File: src/rtl/ysyx_25030093_ifu_pkg.sv
// Shared IFU definitions: FSM state encodings and architectural constants.
// Also used by the PC register (RESET_PC).
package ysyx_25030093_ifu_pkg;

  typedef logic [2:0] ifu_state_t;

  localparam ifu_state_t StIdle = 3'd0;
  localparam ifu_state_t StAddr = 3'd1;
  localparam ifu_state_t StData = 3'd2;
  localparam ifu_state_t StHold = 3'd3;
  localparam ifu_state_t StWait = 3'd4;

  localparam logic [31:0] NOP_INST      = 32'h0000_0013;
  localparam logic [1:0]  AXI_RESP_OKAY = 2'b00;
  localparam logic [31:0] RESET_PC      = 32'h8000_0000;

endpackage

File: src/rtl/ysyx_25030093_ifu_if.sv
// AXI4-Lite read channel between the IFU (master) and instruction memory (slave).
interface ysyx_25030093_ifu_if #(
  parameter int unsigned ADDR_W = 32,
  parameter int unsigned DATA_W = 32
) ();

  logic [ADDR_W-1:0] araddr;
  logic              arvalid;
  logic              arready;
  logic [DATA_W-1:0] rdata;
  logic [1:0]        rresp;
  logic              rvalid;
  logic              rready;

  modport master (
    output araddr, arvalid, rready,
    input  arready, rdata, rresp, rvalid
  );

  modport slave (
    input  araddr, arvalid, rready,
    output arready, rdata, rresp, rvalid
  );

endinterface

File: src/rtl/ysyx_25030093_ifu_timeout.sv
// Loadable down-counter for the IFU bus timeout; expired is high once the
// count reaches zero. TIMEOUT=0 disables expiry entirely.
module ysyx_25030093_ifu_timeout #(
  parameter int unsigned TIMEOUT = 255
) (
  input  logic clk,
  input  logic rst,
  input  logic load,
  input  logic count,
  output logic expired
);

  localparam int unsigned CntW = $clog2(TIMEOUT + 2);

  logic [CntW-1:0] cnt_q;

  always_ff @(posedge clk or negedge rst) begin
    if (!rst) begin
      cnt_q <= '0;
    end else if (load) begin
      cnt_q <= CntW'(TIMEOUT);
    end else if (count && (cnt_q != '0)) begin
      cnt_q <= cnt_q - CntW'(1);
    end
  end

  assign expired = (TIMEOUT != 0) && (cnt_q == '0);

endmodule

File: src/rtl/ysyx_25030093_ifu.sv
// Instruction fetch unit: one AXI4-Lite read per instruction, valid/ready to decode.
// Optional performance counters are built when IFU_PERF_EN is defined.
module ysyx_25030093_ifu
  import ysyx_25030093_ifu_pkg::*;
#(
  parameter int unsigned ADDR_W  = 32,
  parameter int unsigned DATA_W  = 32,
  parameter int unsigned TIMEOUT = 255
) (
  input  logic                clk,
  input  logic                rst,
  input  logic [ADDR_W-1:0]   pc,
  ysyx_25030093_ifu_if.master axi,
  output logic [31:0]         inst,
  output logic [ADDR_W-1:0]   inst_pc,
  output logic                inst_fault,
  output logic                out_valid,
  input  logic                out_ready,
  output logic                pc_advance,
  input  logic                flush,
  output logic [31:0]         perf_fetch,
  output logic [31:0]         perf_stall
);

  ifu_state_t        state_q, state_d;
  logic [ADDR_W-1:0] req_q;
  logic              drop_q, drop_d;
  logic [31:0]       inst_q;
  logic [ADDR_W-1:0] inst_pc_q;
  logic              fault_q;
  logic [DATA_W-1:0] rdata;
  logic              tmo_expired;
  logic              in_addr, in_data, resp_done, enter_addr, capture;

  assign rdata     = axi.rdata;
  assign in_addr   = (state_q == StAddr);
  assign in_data   = (state_q == StData);
  // A timed-out DATA cycle completes the request just like a response.
  assign resp_done = in_data && (axi.rvalid || tmo_expired);

  always_comb begin
    state_d = state_q;
    drop_d  = drop_q;
    case (state_q)
      StIdle: state_d = StAddr;
      StAddr: begin
        if (flush) drop_d = 1'b1;
        if (axi.arready) state_d = StData;
      end
      StData: begin
        if (resp_done) begin
          state_d = (drop_q || flush) ? StAddr : StHold;
          drop_d  = 1'b0;
        end else if (flush) begin
          drop_d = 1'b1;
        end
      end
      StHold: begin
        if (flush) state_d = StAddr;
        else if (out_ready) state_d = StWait;
      end
      StWait:  state_d = StAddr;
      default: state_d = StIdle;
    endcase
  end

  assign enter_addr = (state_d == StAddr) && !in_addr;
  assign capture    = resp_done && !drop_q && !flush;

  always_ff @(posedge clk or negedge rst) begin
    if (!rst) begin
      state_q <= StIdle;
      drop_q  <= 1'b0;
      req_q   <= '0;
    end else begin
      state_q <= state_d;
      drop_q  <= drop_d;
      if (enter_addr) req_q <= pc;
    end
  end

  always_ff @(posedge clk or negedge rst) begin
    if (!rst) begin
      inst_q    <= '0;
      inst_pc_q <= '0;
      fault_q   <= 1'b0;
    end else if (capture) begin
      inst_pc_q <= req_q;
      if (axi.rvalid && (axi.rresp == AXI_RESP_OKAY)) begin
        inst_q  <= rdata[31:0];
        fault_q <= 1'b0;
      end else begin
        inst_q  <= NOP_INST;
        fault_q <= 1'b1;
      end
    end
  end

  ysyx_25030093_ifu_timeout #(
    .TIMEOUT (TIMEOUT)
  ) u_timeout (
    .clk     (clk),
    .rst     (rst),
    .load    (enter_addr),
    .count   (in_addr || in_data),
    .expired (tmo_expired)
  );

  assign axi.araddr  = req_q;
  assign axi.arvalid = in_addr;
  assign axi.rready  = in_data;

  assign inst       = inst_q;
  assign inst_pc    = inst_pc_q;
  assign inst_fault = fault_q;
  assign out_valid  = (state_q == StHold);
  // Flush wins over a same-cycle accept.
  assign pc_advance = out_valid && out_ready && !flush;

`ifdef IFU_PERF_EN
  logic [31:0] perf_fetch_q, perf_stall_q;

  always_ff @(posedge clk or negedge rst) begin
    if (!rst) begin
      perf_fetch_q <= '0;
      perf_stall_q <= '0;
    end else begin
      if (pc_advance) perf_fetch_q <= perf_fetch_q + 32'd1;
      if (in_addr || in_data) perf_stall_q <= perf_stall_q + 32'd1;
    end
  end

  assign perf_fetch = perf_fetch_q;
  assign perf_stall = perf_stall_q;
`else
  assign perf_fetch = '0;
  assign perf_stall = '0;
`endif

endmodule
File: src/flat_wrapper.sv
// flat-port wrapper written by rule: the top's interface ports become plain ports
module ysyx_25030093_ifu_flat import ysyx_25030093_ifu_pkg::*;
#(
  parameter int unsigned ADDR_W  = 32,
  parameter int unsigned DATA_W  = 32,
  parameter int unsigned TIMEOUT = 255
)
  (clk, rst, pc, inst, inst_pc, inst_fault, out_valid, out_ready, pc_advance, flush, perf_fetch, perf_stall, axi_araddr, axi_arvalid, axi_rready, axi_arready, axi_rdata, axi_rresp, axi_rvalid);
  ysyx_25030093_ifu_if #(.ADDR_W(ADDR_W), .DATA_W(DATA_W)) axi_i ();
  input  logic clk;
  input  logic rst;
  input  logic [ADDR_W-1:0] pc;
  output logic [31:0] inst;
  output logic [ADDR_W-1:0] inst_pc;
  output logic inst_fault;
  output logic out_valid;
  input  logic out_ready;
  output logic pc_advance;
  input  logic flush;
  output logic [31:0] perf_fetch;
  output logic [31:0] perf_stall;
  output wire logic [$bits(axi_i.araddr)-1:0] axi_araddr;
  output wire logic [$bits(axi_i.arvalid)-1:0] axi_arvalid;
  output wire logic [$bits(axi_i.rready)-1:0] axi_rready;
  input wire logic [$bits(axi_i.arready)-1:0] axi_arready;
  input wire logic [$bits(axi_i.rdata)-1:0] axi_rdata;
  input wire logic [$bits(axi_i.rresp)-1:0] axi_rresp;
  input wire logic [$bits(axi_i.rvalid)-1:0] axi_rvalid;
  assign axi_araddr = axi_i.araddr;
  assign axi_arvalid = axi_i.arvalid;
  assign axi_rready = axi_i.rready;
  assign axi_i.arready = axi_arready;
  assign axi_i.rdata = axi_rdata;
  assign axi_i.rresp = axi_rresp;
  assign axi_i.rvalid = axi_rvalid;
  ysyx_25030093_ifu #(.ADDR_W(ADDR_W), .DATA_W(DATA_W), .TIMEOUT(TIMEOUT)) u_core (.clk(clk), .rst(rst), .pc(pc), .axi(axi_i), .inst(inst), .inst_pc(inst_pc), .inst_fault(inst_fault), .out_valid(out_valid), .out_ready(out_ready), .pc_advance(pc_advance), .flush(flush), .perf_fetch(perf_fetch), .perf_stall(perf_stall));
endmodule
File: config.mk
export PLATFORM = ihp-sg13g2
export DESIGN_NAME = ysyx_25030093_ifu_flat
export DESIGN_NICKNAME = d
export VERILOG_FILES = /design/src/rtl/ysyx_25030093_ifu_pkg.sv /design/src/rtl/ysyx_25030093_ifu_if.sv /design/src/rtl/ysyx_25030093_ifu_timeout.sv /design/src/rtl/ysyx_25030093_ifu.sv /design/src/flat_wrapper.sv
export SDC_FILE = /design/constraint.sdc
export NUM_CORES = 1
export LEC_CHECK = 0
export CORE_MARGIN = 17
export CORE_UTILIZATION = 55
export DETAILED_ROUTE_END_ITERATION = 12
export DONT_BUFFER_PORTS = 1
export GPL_TIMING_DRIVEN = 0
export PLACE_DENSITY_LB_ADDON = 0.08
export SLEW_MARGIN = 20
export SYNTH_ARGS = -nofsm -noshare
export SYNTH_HDL_FRONTEND = slang
export SYNTH_SLANG_ARGS = --single-unit
File: constraint.sdc
create_clock -name clk -period 1.4 [get_ports clk]
set_input_delay 0.14 -clock clk [delete_from_list [all_inputs] [get_ports clk]]
set_output_delay 0.14 -clock clk [all_outputs]
set_load 0.01 [all_outputs]
==> results of run 1 <==
## cell families (layout without fill, tap and decap cells)
logic type	after synthesis	after routing	synth area share (%)
other cells	1	64	0.0843
xor+xnor	5	5	0.843
mux	65	65	13.7
buf+inv	123	255	10.3
compound gates	46	46	5.10
simple gates	77	77	7.42
flops	110	110	62.6
## worst paths after layout
kind	start	to	slack, ns
min reg2reg	u_core.u_timeout.cnt_q[8]	u_core.u_timeout.cnt_q[8]	0.29
max	u_core.state_q[2]	u_core.inst_pc[24]	-0.05
min	rst	u_core.state_q[2]	-0.07
max in group asynchronous	rst	u_core.u_timeout.cnt_q[6]	0.67
min in group clk	flush	u_core.drop_q	0.02
max reg2reg	u_core.state_q[2]	u_core.inst_pc[24]	-0.05
## cells in the final DEF (no fill, tap or decap), types with 2 or more instances in the layout
cell,Yosys,final
sg13g2_tielo,1,64
sg13g2_mux2_1,65,65
sg13g2_nor2_1,9,9
sg13g2_buf_2,1,10
sg13g2_a21o_1,2,2
sg13g2_nand3_1,7,7
sg13g2_a21oi_1,3,3
sg13g2_dlygate4sd3_1,0,70
sg13g2_nand2b_1,4,4
sg13g2_xor2_1,4,4
sg13g2_nand2_1,41,40
sg13g2_dfrbpq_1,110,106
sg13g2_dfrbpq_2,0,4
sg13g2_inv_1,44,46
sg13g2_nor2b_1,3,3
sg13g2_nor3_1,4,3
sg13g2_nand2_2,1,2
sg13g2_buf_8,3,21
sg13g2_buf_4,3,9
sg13g2_nand4_1,4,4
sg13g2_buf_1,72,95
sg13g2_a22oi_1,5,5
sg13g2_o21ai_1,35,35
sg13g2_buf_16,0,4
## layer usage
layer	track usage, %	share of wire [%]
Metal3	15.5	46
Metal5	0	0
Metal4	0	1.1
Metal2	23.0	53
## report_power, final
group          switching [mW]  internal (mW)
Sequential              0.849           5.79
Combinational           0.782           1.49
Clock                   0.720          0.867
Total                    2.35           8.14
## sequential cells by signal (all words and copies together), names as in the netlist
name                    count
u_core.axi.araddr          32
u_core.inst                32
u_core.inst_pc             32
u_core.u_timeout.cnt_q      9
u_core.state_q              3
u_core.drop_q               1
u_core.inst_fault           1
## area by class of cell
class                           instances  share of cell area [%]
Sequential cell                       110                    48.3
Multi-Input combinational cell        193                    20.9
Timing Repair Buffer                  115                    15.2
Buffer                                 77                    5.68
Tie cell                               64                    4.15
Clock buffer                           17                    3.50
Inverter                               44                    2.14
Clock inverter                          2                  0.0974
## repair_timing
action,in CTS,in global routing
pin swaps,4,3
gates resized for setup,16,29
cloned,0,0
hold buffers,67,3
endpoints found under the setup margin,91,80
setup buffers,16,17
endpoints found under the hold margin,143,7
## stage by stage
| stage | utilization (%) | cells | area (µm²) |
|---|---|---|---|
| after floorplan | - | 490 | 9070 |
| after global placement | 60.1 | 490 | 9070 |
| after detailed placement | 60.8 | 505 | 9180 |
| after CTS | 71.9 | 607 | 10900 |
| after global routing | 74.1 | 622 | 11200 |
| final | 74.1 | 622 | 11200 |
==> results by group, run 1 <==
STA
  – Worst Max-Slew Pin Slew: 0.450 ns
  – Max-fanout violation count: 2
  – Rel. slew slack: 82.1%
  – Post-route setup slack: -0.0482 ns
  – Setup total negative slack: -1.29 ns
  – Peak clock frequency supported by timing: 691 MHz
  – Fin Clk Skew: 0.00326 ns
  – Final Hold Slack: -0.0745 ns
  – Final Hold Violating Endpoints: 86
  – Unrepaired setup endpoints after global routing: true
  – Final critical delay including setup and external delays: 1.45 ns
  – Final number of setup-violating endpoints: 52
  – Max Slew Vio Count: 0
  – Post-route fraction of the period consumed by the critical path: 103%

GRT
  – Largest net degree at the start of global routing: 111
  – GRT Residual Overflow: 0
  – Vias in the first global route: 3674
  – GRT Total Usage: 9.40%
  – Global-route wire length before repair: 26900 µm
  – Number of antenna violations at the first check in global routing: 0

Floorplanning
  – Total die area: 0.0253 mm²
  – Number of tap cells inserted: 0
  – Die height: 159 µm
  – Die Width: 159 µm
  – Number of placement rows: 32
  – Area inside the core boundary: 0.0151 mm²
  – Initial core utilization: 57.0%
  – Number of I/O pins: 237

Routing
  – Wire length per cell: 29.8 µm
  – Metal3 wirelength from detailed routing: 8450 µm
  – WL Metal4: 212 µm
  – Metal2 routed wirelength after detailed routing: 9860 µm
  – Average via count per standard cell: 5.41
  – Overall via count from detail_route: 3367
  – Length of the first detailed-routing pass in iterations: 4
  – First-iteration detailed-routing DRC count: 118
  – Overall routed net length: 18500 µm
  – Drc violations: 0
  – Post-route ant nets: 0

CTS
  – Cell at the root of the clock tree: sg13g2_buf_4
  – Worst-skew pair later-pin latency: 0.33 ns
  – Clock tree buffer depth: 2
  – Max H-tree Level: 4
  – Worst-path clk slew: 0.04 ns
  – Inserted Clock Buffers: 17
  – CTS Sinks: 110
  – Clock tree from TritonCTS: built

Flow run
  – Maximum Capacitance Violations: 0

Yosys
  – Commonest cells in the netlist: sg13g2_dfrbpq_1, sg13g2_buf_1, sg13g2_mux2_1
  – Most used DFF post-synth: sg13g2_dfrbpq_1
  – Mean instance size in the synthesized netlist: 20.2 µm²
  – Share of the yosys chip area belonging to registers: 62.6%
  – Cell type with the highest aggregate area in the netlist: sg13g2_dfrbpq_1
  – Leading cell type by number of instances after synthesis: sg13g2_dfrbpq_1
  – Gate count of the mapped netlist: 427
  – Area share of the largest cell type after synthesis: 62.6%
  – Number of warnings issued by yosys: 1
  – Mapped cell area: 0.00861 mm²
  – Register bit total from synthesis: 110
  – Synth area leaders: sg13g2_dfrbpq_1, sg13g2_mux2_1, sg13g2_buf_1
  – Unique masters post-synth: 27

Status
  – Violations in the final reports: negative hold slack, max-fanout violations, negative setup slack
  – Outcome: finished with violations

Setup path
  – CP arrival: 1.66 ns
  – Kind of capture point of the worst setup path: register
  – Critical path buffers and inverters: 4
  – Cell-by-cell listing of the critical path: nand2b_1 > nor3_1 > o21ai_1 > buf_2 > buf_4 > buf_4 > buf_2 > mux2_1
  – Longest individual stage delay on the worst path: 0.24 ns
  – Worst reg2reg path depth: 8
  – Required time of the critical path: 1.62 ns
  – Critical path startpoint category: register
  – Slowest stage cell, crit path: sg13g2_nor3_1
  – Cell family contributing the most delay on the critical path: buffers and inverters
  – Critical path fanouts, max: 8
  – Crit Path Class: register to register
  – CP Depth: 8

Power
  – IR Drop Worst-Case VDD: 20.9 mV
  – Reported leakage power: 348 nW
  – Power per standard cell area: 939 mW/mm²
  – Overall Power: 10.5 mW

Placement
  – Port Buf Inserts: 0
  – Final RePlAce weighted congestion: 0.577
  – Detailed-placement wirelength estimate: 13100 µm
  – Worst-case setup slack after placement: -0.322 ns

Worst hold path
  – Path type of the worst min-delay path: input pin to async pin

Layout
  – Ant diodes: 0
  – Filler instances: 578
  – Combined area of the multi-input logic cells: 0.00234 mm²
  – Fraction of layout instances using a drive strength above 1: 8.36%
  – Area grow syn2layout: 29.9%
  – Footprint of the flip-flops and latches: 0.00540 mm²
  – # nets final: 694
No activity file was read; power rests on OpenSTA's default activity.
==> inputs of run 2 (changes only) <==
Settings changed: CORE_ASPECT_RATIO set to 1.5.
==> results by group, run 2 (synthesis gave the netlist of run 1 again) <==
Layout
  – Most common cell after layout, fill and taps aside: sg13g2_dfrbpq_1
  – Fraction of layout instances using a drive strength above 1: 7.40%
  – # nets final: 680
  – Area grow syn2layout: 31.2%
  – Ant diodes: 0
  – Top library cells by usage in the layout, fill and taps aside: sg13g2_dfrbpq_1, sg13g2_buf_1, sg13g2_dlygate4sd3_1, sg13g2_mux2_1, sg13g2_tielo

STA
  – Final critical delay including setup and external delays: 1.32 ns
  – Setup total negative slack: 0 ns
  – Max Slew Vio Count: 0
  – Final Hold Violating Endpoints: 80
  – Worst Max-Slew Pin Slew: 0.295 ns
  – Fin Clk Skew: 0.00331 ns
  – Final number of setup-violating endpoints: 0
  – Rel. slew slack: 88.2%
  – Post-route fraction of the period consumed by the critical path: 94.6%
  – Peak clock frequency supported by timing: 755 MHz
  – Max-fanout violation count: 1
  – Final Hold Slack: -0.0295 ns

Floorplanning
  – Total die area: 0.0255 mm²
  – Number of tap cells inserted: 0
  – Number of I/O pins: 237
  – Number of placement rows: 40
  – Initial core utilization: 56.0%
  – Die height: 187 µm
  – Area inside the core boundary: 0.0154 mm²
  – Die Width: 136 µm

Power
  – IR Drop Worst-Case VDD: 12.1 mV
  – Power per standard cell area: 984 mW/mm²
  – Overall Power: 11.1 mW
  – Reported leakage power: 359 nW

Setup path
  – Critical path startpoint category: register
  – CP arrival: 1.50 ns
  – Cell family contributing the most delay on the critical path: buffers and inverters
  – Critical path fanouts, max: 8
  – Slowest stage cell, crit path: sg13g2_nor4_2
  – Cell-by-cell listing of the critical path: nor4_2 > and3_1 > o21ai_1 > buf_2 > buf_4 > buf_4 > buf_4 > mux2_1
  – Most numerous cell on the critical path: sg13g2_buf_4
  – Longest individual stage delay on the worst path: 0.20 ns
  – Critical path buffers and inverters: 4
  – Crit Path Class: register to register
  – Required time of the critical path: 1.57 ns
  – Kind of capture point of the worst setup path: register

Routing
  – Overall via count from detail_route: 3321
  – Average via count per standard cell: 5.46
  – Overall routed net length: 19300 µm
  – First-iteration detailed-routing DRC count: 211
  – Length of the first detailed-routing pass in iterations: 4
  – Drc violations: 0
  – Wire length per cell: 31.8 µm
  – Post-route ant nets: 0

Status
  – Outcome: finished with violations
  – Violations in the final reports: negative hold slack, max-fanout violations

Worst hold path
  – Path type of the worst min-delay path: input pin to async pin

GRT
  – Vias in the first global route: 3432
  – Largest net degree at the start of global routing: 84
  – Global-route wire length before repair: 27900 µm
  – GRT Total Usage: 10.0%
  – Number of antenna violations at the first check in global routing: 0
  – GRT Residual Overflow: 0

CTS
  – Clock tree from TritonCTS: built
  – Max H-tree Level: 4
  – Worst-skew pair later-pin latency: 0.29 ns
  – Cell at the root of the clock tree: sg13g2_buf_8
  – CTS Sinks: 110
  – Clock tree buffer depth: 2
  – Inserted Clock Buffers: 17
  – Worst-path clk slew: 0.03 ns

Flow run
  – Maximum Capacitance Violations: 0

Placement
  – Port Buf Inserts: 0
  – Final RePlAce weighted congestion: 0.619
  – Detailed-placement wirelength estimate: 14000 µm
==> run 2: cell count changes in the layout (fill, tap and decap cells not counted), sizes merged <==
cell	delta
dlygate4sd3	-2
buf	-12
==> run 2: power by group <==
group / total, mW / switching, mW / internal, mW
clock: 2.56 / 0.843 / 1.71
combinational: 1.89 / 0.714 / 1.18
sequential: 6.67 / 0.875 / 5.80
total: 11.1 / 2.43 / 8.69
==> run 2: final timing paths <==
| path | startpoint | endpoint | slack, ns | cells past startpoint |
|---|---|---|---|---|
| setup / recovery | u_core.u_timeout.cnt_q[3] | u_core.inst_pc[25] | 0.08 | 8 |
| max in group asynchronous | rst | u_core.axi.araddr[9] | 0.38 | 4 |
| hold reg to reg | u_core.u_timeout.cnt_q[8] | u_core.u_timeout.cnt_q[8] | 0.29 | 2 |
| hold / removal | rst | u_core.axi.araddr[12] | -0.03 | 0 |
| setup reg to reg | u_core.u_timeout.cnt_q[3] | u_core.inst_pc[25] | 0.08 | 8 |
| min in group clk | axi_arready | u_core.state_q[0] | 0.04 | 2 |
==> run 2: layer usage <==
layer | global-route usage, % | vias to the layer above | routed length, µm
Metal1 | - | 1728 | -
Metal2 | 26.6 | 1529 | 10900
Metal3 | 14.5 | 64 | 8050
Metal4 | 0 | 0 | 363
Metal5 | 0 | - | 0
==> run 2: cell type report <==
cell class / count / area, µm²
Fill cell: 602 / 4090
Timing Repair Buffer: 99 / 1450
Inverter: 44 / 240
Clock buffer: 17 / 749
Sequential cell: 110 / 5390
Tie cell: 64 / 464
Buffer: 79 / 646
Clock inverter: 2 / 10.9
Multi-Input combinational cell: 193 / 2340
==> run 2: what timing repair did <==
item                                   in CTS  in global routing
pin swaps                                   4                  5
gates resized for setup                    12                 17
setup buffers                               6                  5
hold buffers                               68                  0
endpoints found under the hold margin      93                  0
setup endpoints to repair                  97                 83
==> run 2: through the flow <==
stage,setup slack [ns],cells,instance area [µm²],hold slack (ns),utilization (%)
finish,0.0756,608,11300,-0.0295,73.4
global route,-0.0111,608,11300,0.0205,73.4
CTS,0.00277,598,11100,0.00395,72.4
detailed placement,-0.316,505,9180,0.245,59.6
global placement,-0.0231,490,9070,0.242,58.9
floorplan,0.200,490,9070,0.237,-
==> run 2: worst register-to-register path, stage by stage, from the launching register on <==
cell,delay (ns)
sg13g2_dfrbpq_1,0.19
sg13g2_nor4_2,0.20
sg13g2_and3_1,0.18
sg13g2_o21ai_1,0.10
sg13g2_buf_2,0.10
sg13g2_buf_4,0.10
sg13g2_buf_4,0.09
sg13g2_buf_4,0.10
sg13g2_mux2_1,0.14
==> inputs of run 3 (changes only) <==
Settings changed: ABC_AREA set to 1.
==> results by group, run 3 <==
STA
  – Final critical delay including setup and external delays: 1.42 ns
  – Peak clock frequency supported by timing: 705 MHz
  – Final number of setup-violating endpoints: 11
  – Post-route fraction of the period consumed by the critical path: 101%
  – Worst Max-Slew Pin Slew: 0.275 ns
  – Max-fanout violation count: 1
  – Fin Clk Skew: 0.00596 ns
  – Rel. slew slack: 89.0%
  – Final Hold Violating Endpoints: 79
  – Unrepaired setup endpoints after global routing: true
  – Max Slew Vio Count: 0
  – Post-route setup slack: -0.0181 ns
  – Final Hold Slack: -0.0375 ns

Setup path
  – CP Depth: 15
  – Worst reg2reg path depth: 15
  – Required time of the critical path: 1.55 ns
  – Critical path fanouts, max: 8
  – Cell family contributing the most delay on the critical path: simple AND/OR/NAND/NOR gates
  – Crit Path Class: register to register
  – CP arrival: 1.57 ns
  – Reg-to-reg slack, setup: -0.02 ns
  – Critical path buffers and inverters: 6
  – Critical path startpoint category: register
  – Kind of capture point of the worst setup path: register
  – Slowest stage cell, crit path: sg13g2_dfrbpq_2
  – Cell-by-cell listing of the critical path: inv_2 > nand2b_1 > nor2_1 > nand3_1 > nand2_2 > nand2_2 > nor2b_2 > buf_8 > inv_8 > nor2b_2 > buf_8 > buf_8 > buf_16 > nand2_2 > o21ai_1
  – Longest individual stage delay on the worst path: 0.18 ns

CTS
  – Worst-skew pair later-pin latency: 0.29 ns
  – Clock tree buffer depth: 2
  – Inserted Clock Buffers: 17
  – Clock tree from TritonCTS: built
  – CTS Sinks: 110
  – Cell at the root of the clock tree: sg13g2_buf_8
  – Worst-path clk slew: 0.03 ns
  – Max H-tree Level: 4

Floorplanning
  – Area inside the core boundary: 0.0155 mm²
  – Total die area: 0.0258 mm²
  – Initial core utilization: 56.6%
  – Die Width: 137 µm
  – Number of I/O pins: 237
  – Die height: 188 µm
  – Number of tap cells inserted: 0
  – Number of placement rows: 40

Power
  – IR Drop Worst-Case VDD: 13.3 mV
  – Power per standard cell area: 956 mW/mm²
  – Reported leakage power: 331 nW

Routing
  – Wire length per cell: 31.5 µm
  – Metal2 routed wirelength after detailed routing: 12100 µm
  – Average via count per standard cell: 5.63
  – Post-route ant nets: 0
  – Drc violations: 0
  – Length of the first detailed-routing pass in iterations: 4
  – DR top layer: Metal5
  – Overall routed net length: 22100 µm
  – Metal3 wirelength from detailed routing: 9330 µm
  – Overall via count from detail_route: 3946
  – First-iteration detailed-routing DRC count: 249
  – WL Metal4: 693 µm

Yosys
  – Share of the yosys chip area belonging to registers: 61.6%
  – Mapped cell area: 0.00875 mm²
  – Leading cell type by number of instances after synthesis: sg13g2_dfrbpq_1
  – Mean instance size in the synthesized netlist: 17.7 µm²
  – Synth area leaders: sg13g2_dfrbpq_1, sg13g2_nand2_1, sg13g2_mux2_1
  – Most used DFF post-synth: sg13g2_dfrbpq_1
  – Area share of the largest cell type after synthesis: 61.6%
  – Unique masters post-synth: 26
  – Number of warnings issued by yosys: 1
  – Gate count of the mapped netlist: 493
  – Register bit total from synthesis: 110
  – Commonest cells in the netlist: sg13g2_dfrbpq_1, sg13g2_nand2_1, sg13g2_buf_1
  – Cell type with the highest aggregate area in the netlist: sg13g2_dfrbpq_1

Layout
  – # nets final: 773
  – Ant diodes: 0
  – Top library cells by usage in the layout, fill and taps aside: sg13g2_buf_1, sg13g2_dfrbpq_1, sg13g2_nand2_1, sg13g2_dlygate4sd3_1, sg13g2_tielo
  – Most common cell after layout, fill and taps aside: sg13g2_buf_1
  – Area grow syn2layout: 37.7%
  – Final instance area: 0.0120 mm²
  – Fraction of layout instances using a drive strength above 1: 13.7%

Placement
  – Final RePlAce weighted congestion: 0.633
  – Port Buf Inserts: 0
  – Detailed-placement wirelength estimate: 15300 µm
  – Area after DPL: 0.00934 mm²

Flow run
  – Maximum Capacitance Violations: 0

GRT
  – GRT Total Usage: 11.2%
  – Largest net degree at the start of global routing: 98
  – Global-route wire length before repair: 31600 µm
  – Number of antenna violations at the first check in global routing: 0
  – GRT Residual Overflow: 0
  – Vias in the first global route: 3938

Status
  – Violations in the final reports: negative hold slack, max-fanout violations, negative setup slack
  – Outcome: finished with violations

Worst hold path
  – Path type of the worst min-delay path: input pin to async pin
==> run 3: cell count changes after synthesis, moves of 3 or more <==
cell            delta
sg13g2_nand3_1    +32
sg13g2_nand4_1     -4
sg13g2_inv_1       +6
sg13g2_buf_2       +3
sg13g2_nand2_1    +62
sg13g2_mux2_1     -33
sg13g2_xor2_1      -3
sg13g2_buf_1       +4
==> run 3: routing by layer <==
layer	vias up	global-route usage, %
Metal1	1958	-
Metal2	1868	29.8
Metal3	116	16.3
Metal4	4	0.394
Metal5	-	0
==> run 3: per-stage QoR <==
stage	power [mW]	setup slack, ns	instances	util, %	TNS [ns]
after global routing	12.0	-0.121	701	77.9	-5.04
final	11.5	-0.0181	701	77.9	-0.0874
after floorplan	7.62	0.175	556	-	0
after CTS	11.3	0.00654	688	74.7	0
after detailed placement	8.39	-0.250	575	60.4	-15.61
after global placement	8.19	-0.0557	556	59.6	-1.97
==> run 3: layout make-up <==
class / count / area [µm²]
Multi-Input combinational cell: 246 / 2480
Inverter: 51 / 298
Tie cell: 64 / 464
Fill cell: 564 / 3410
Clock buffer: 17 / 749
Buffer: 83 / 775
Sequential cell: 110 / 5400
Clock inverter: 2 / 10.9
Timing Repair Buffer: 128 / 1870
==> run 3: worst paths after layout <==
check                                               start                    end
worst max-delay path            u_core.u_timeout.cnt_q[6]        u_core.inst[22]
worst min-delay path                                  rst  u_core.axi.araddr[30]
worst max register to register  u_core.u_timeout.cnt_q[6]        u_core.inst[22]
worst min register to register              u_core.drop_q          u_core.drop_q
max in group asynchronous                             rst  u_core.axi.araddr[22]
min in group clk                                    flush      u_core.state_q[2]
==> run 3: worst register-to-register path, stage by stage (launching register included) <==
cell and delay [ns]:
sg13g2_dfrbpq_2 0.18, sg13g2_inv_2 0.03, sg13g2_nand2b_1 0.07, sg13g2_nor2_1 0.08, sg13g2_nand3_1 0.13, sg13g2_nand2_2 0.07, sg13g2_nand2_2 0.08, sg13g2_nor2b_2 0.09
sg13g2_buf_8 0.11, sg13g2_inv_8 0.03, sg13g2_nor2b_2 0.06, sg13g2_buf_8 0.10, sg13g2_buf_8 0.08, sg13g2_buf_16 0.07, sg13g2_nand2_2 0.04, sg13g2_o21ai_1 0.06
==> run 3: cells by family after synthesis <==
kind of cell / count (synthesis) / share of synthesized area [%]
xor gates and xnor gates: 4 / 0.664
muxes: 32 / 6.64
and+or+nand+nor: 167 / 15.2
DFF: 110 / 61.6
other: 1 / 0.0830
buffers and inverters: 136 / 11.1
AOI/OAI and AO/OA: 43 / 4.68
==> run 3: report_power, final <==
| group | switching (mW) | internal, mW |
|---|---|---|
| Sequential | 0.866 | 5.81 |
| Clock | 0.863 | 1.71 |
| Combinational | 1.21 | 1.05 |
| Total | 2.94 | 8.57 |
==> run 3: repair_timing <==
| action | in CTS | in global routing |
|---|---|---|
| pin swaps | 5 | 10 |
| setup buffers | 27 | 13 |
| hold endpoints to repair | 80 | 0 |
| setup endpoints to repair | 94 | 92 |
| gates cloned | 0 | 0 |
| hold buffers | 68 | 0 |
| resized for setup | 40 | 58 |
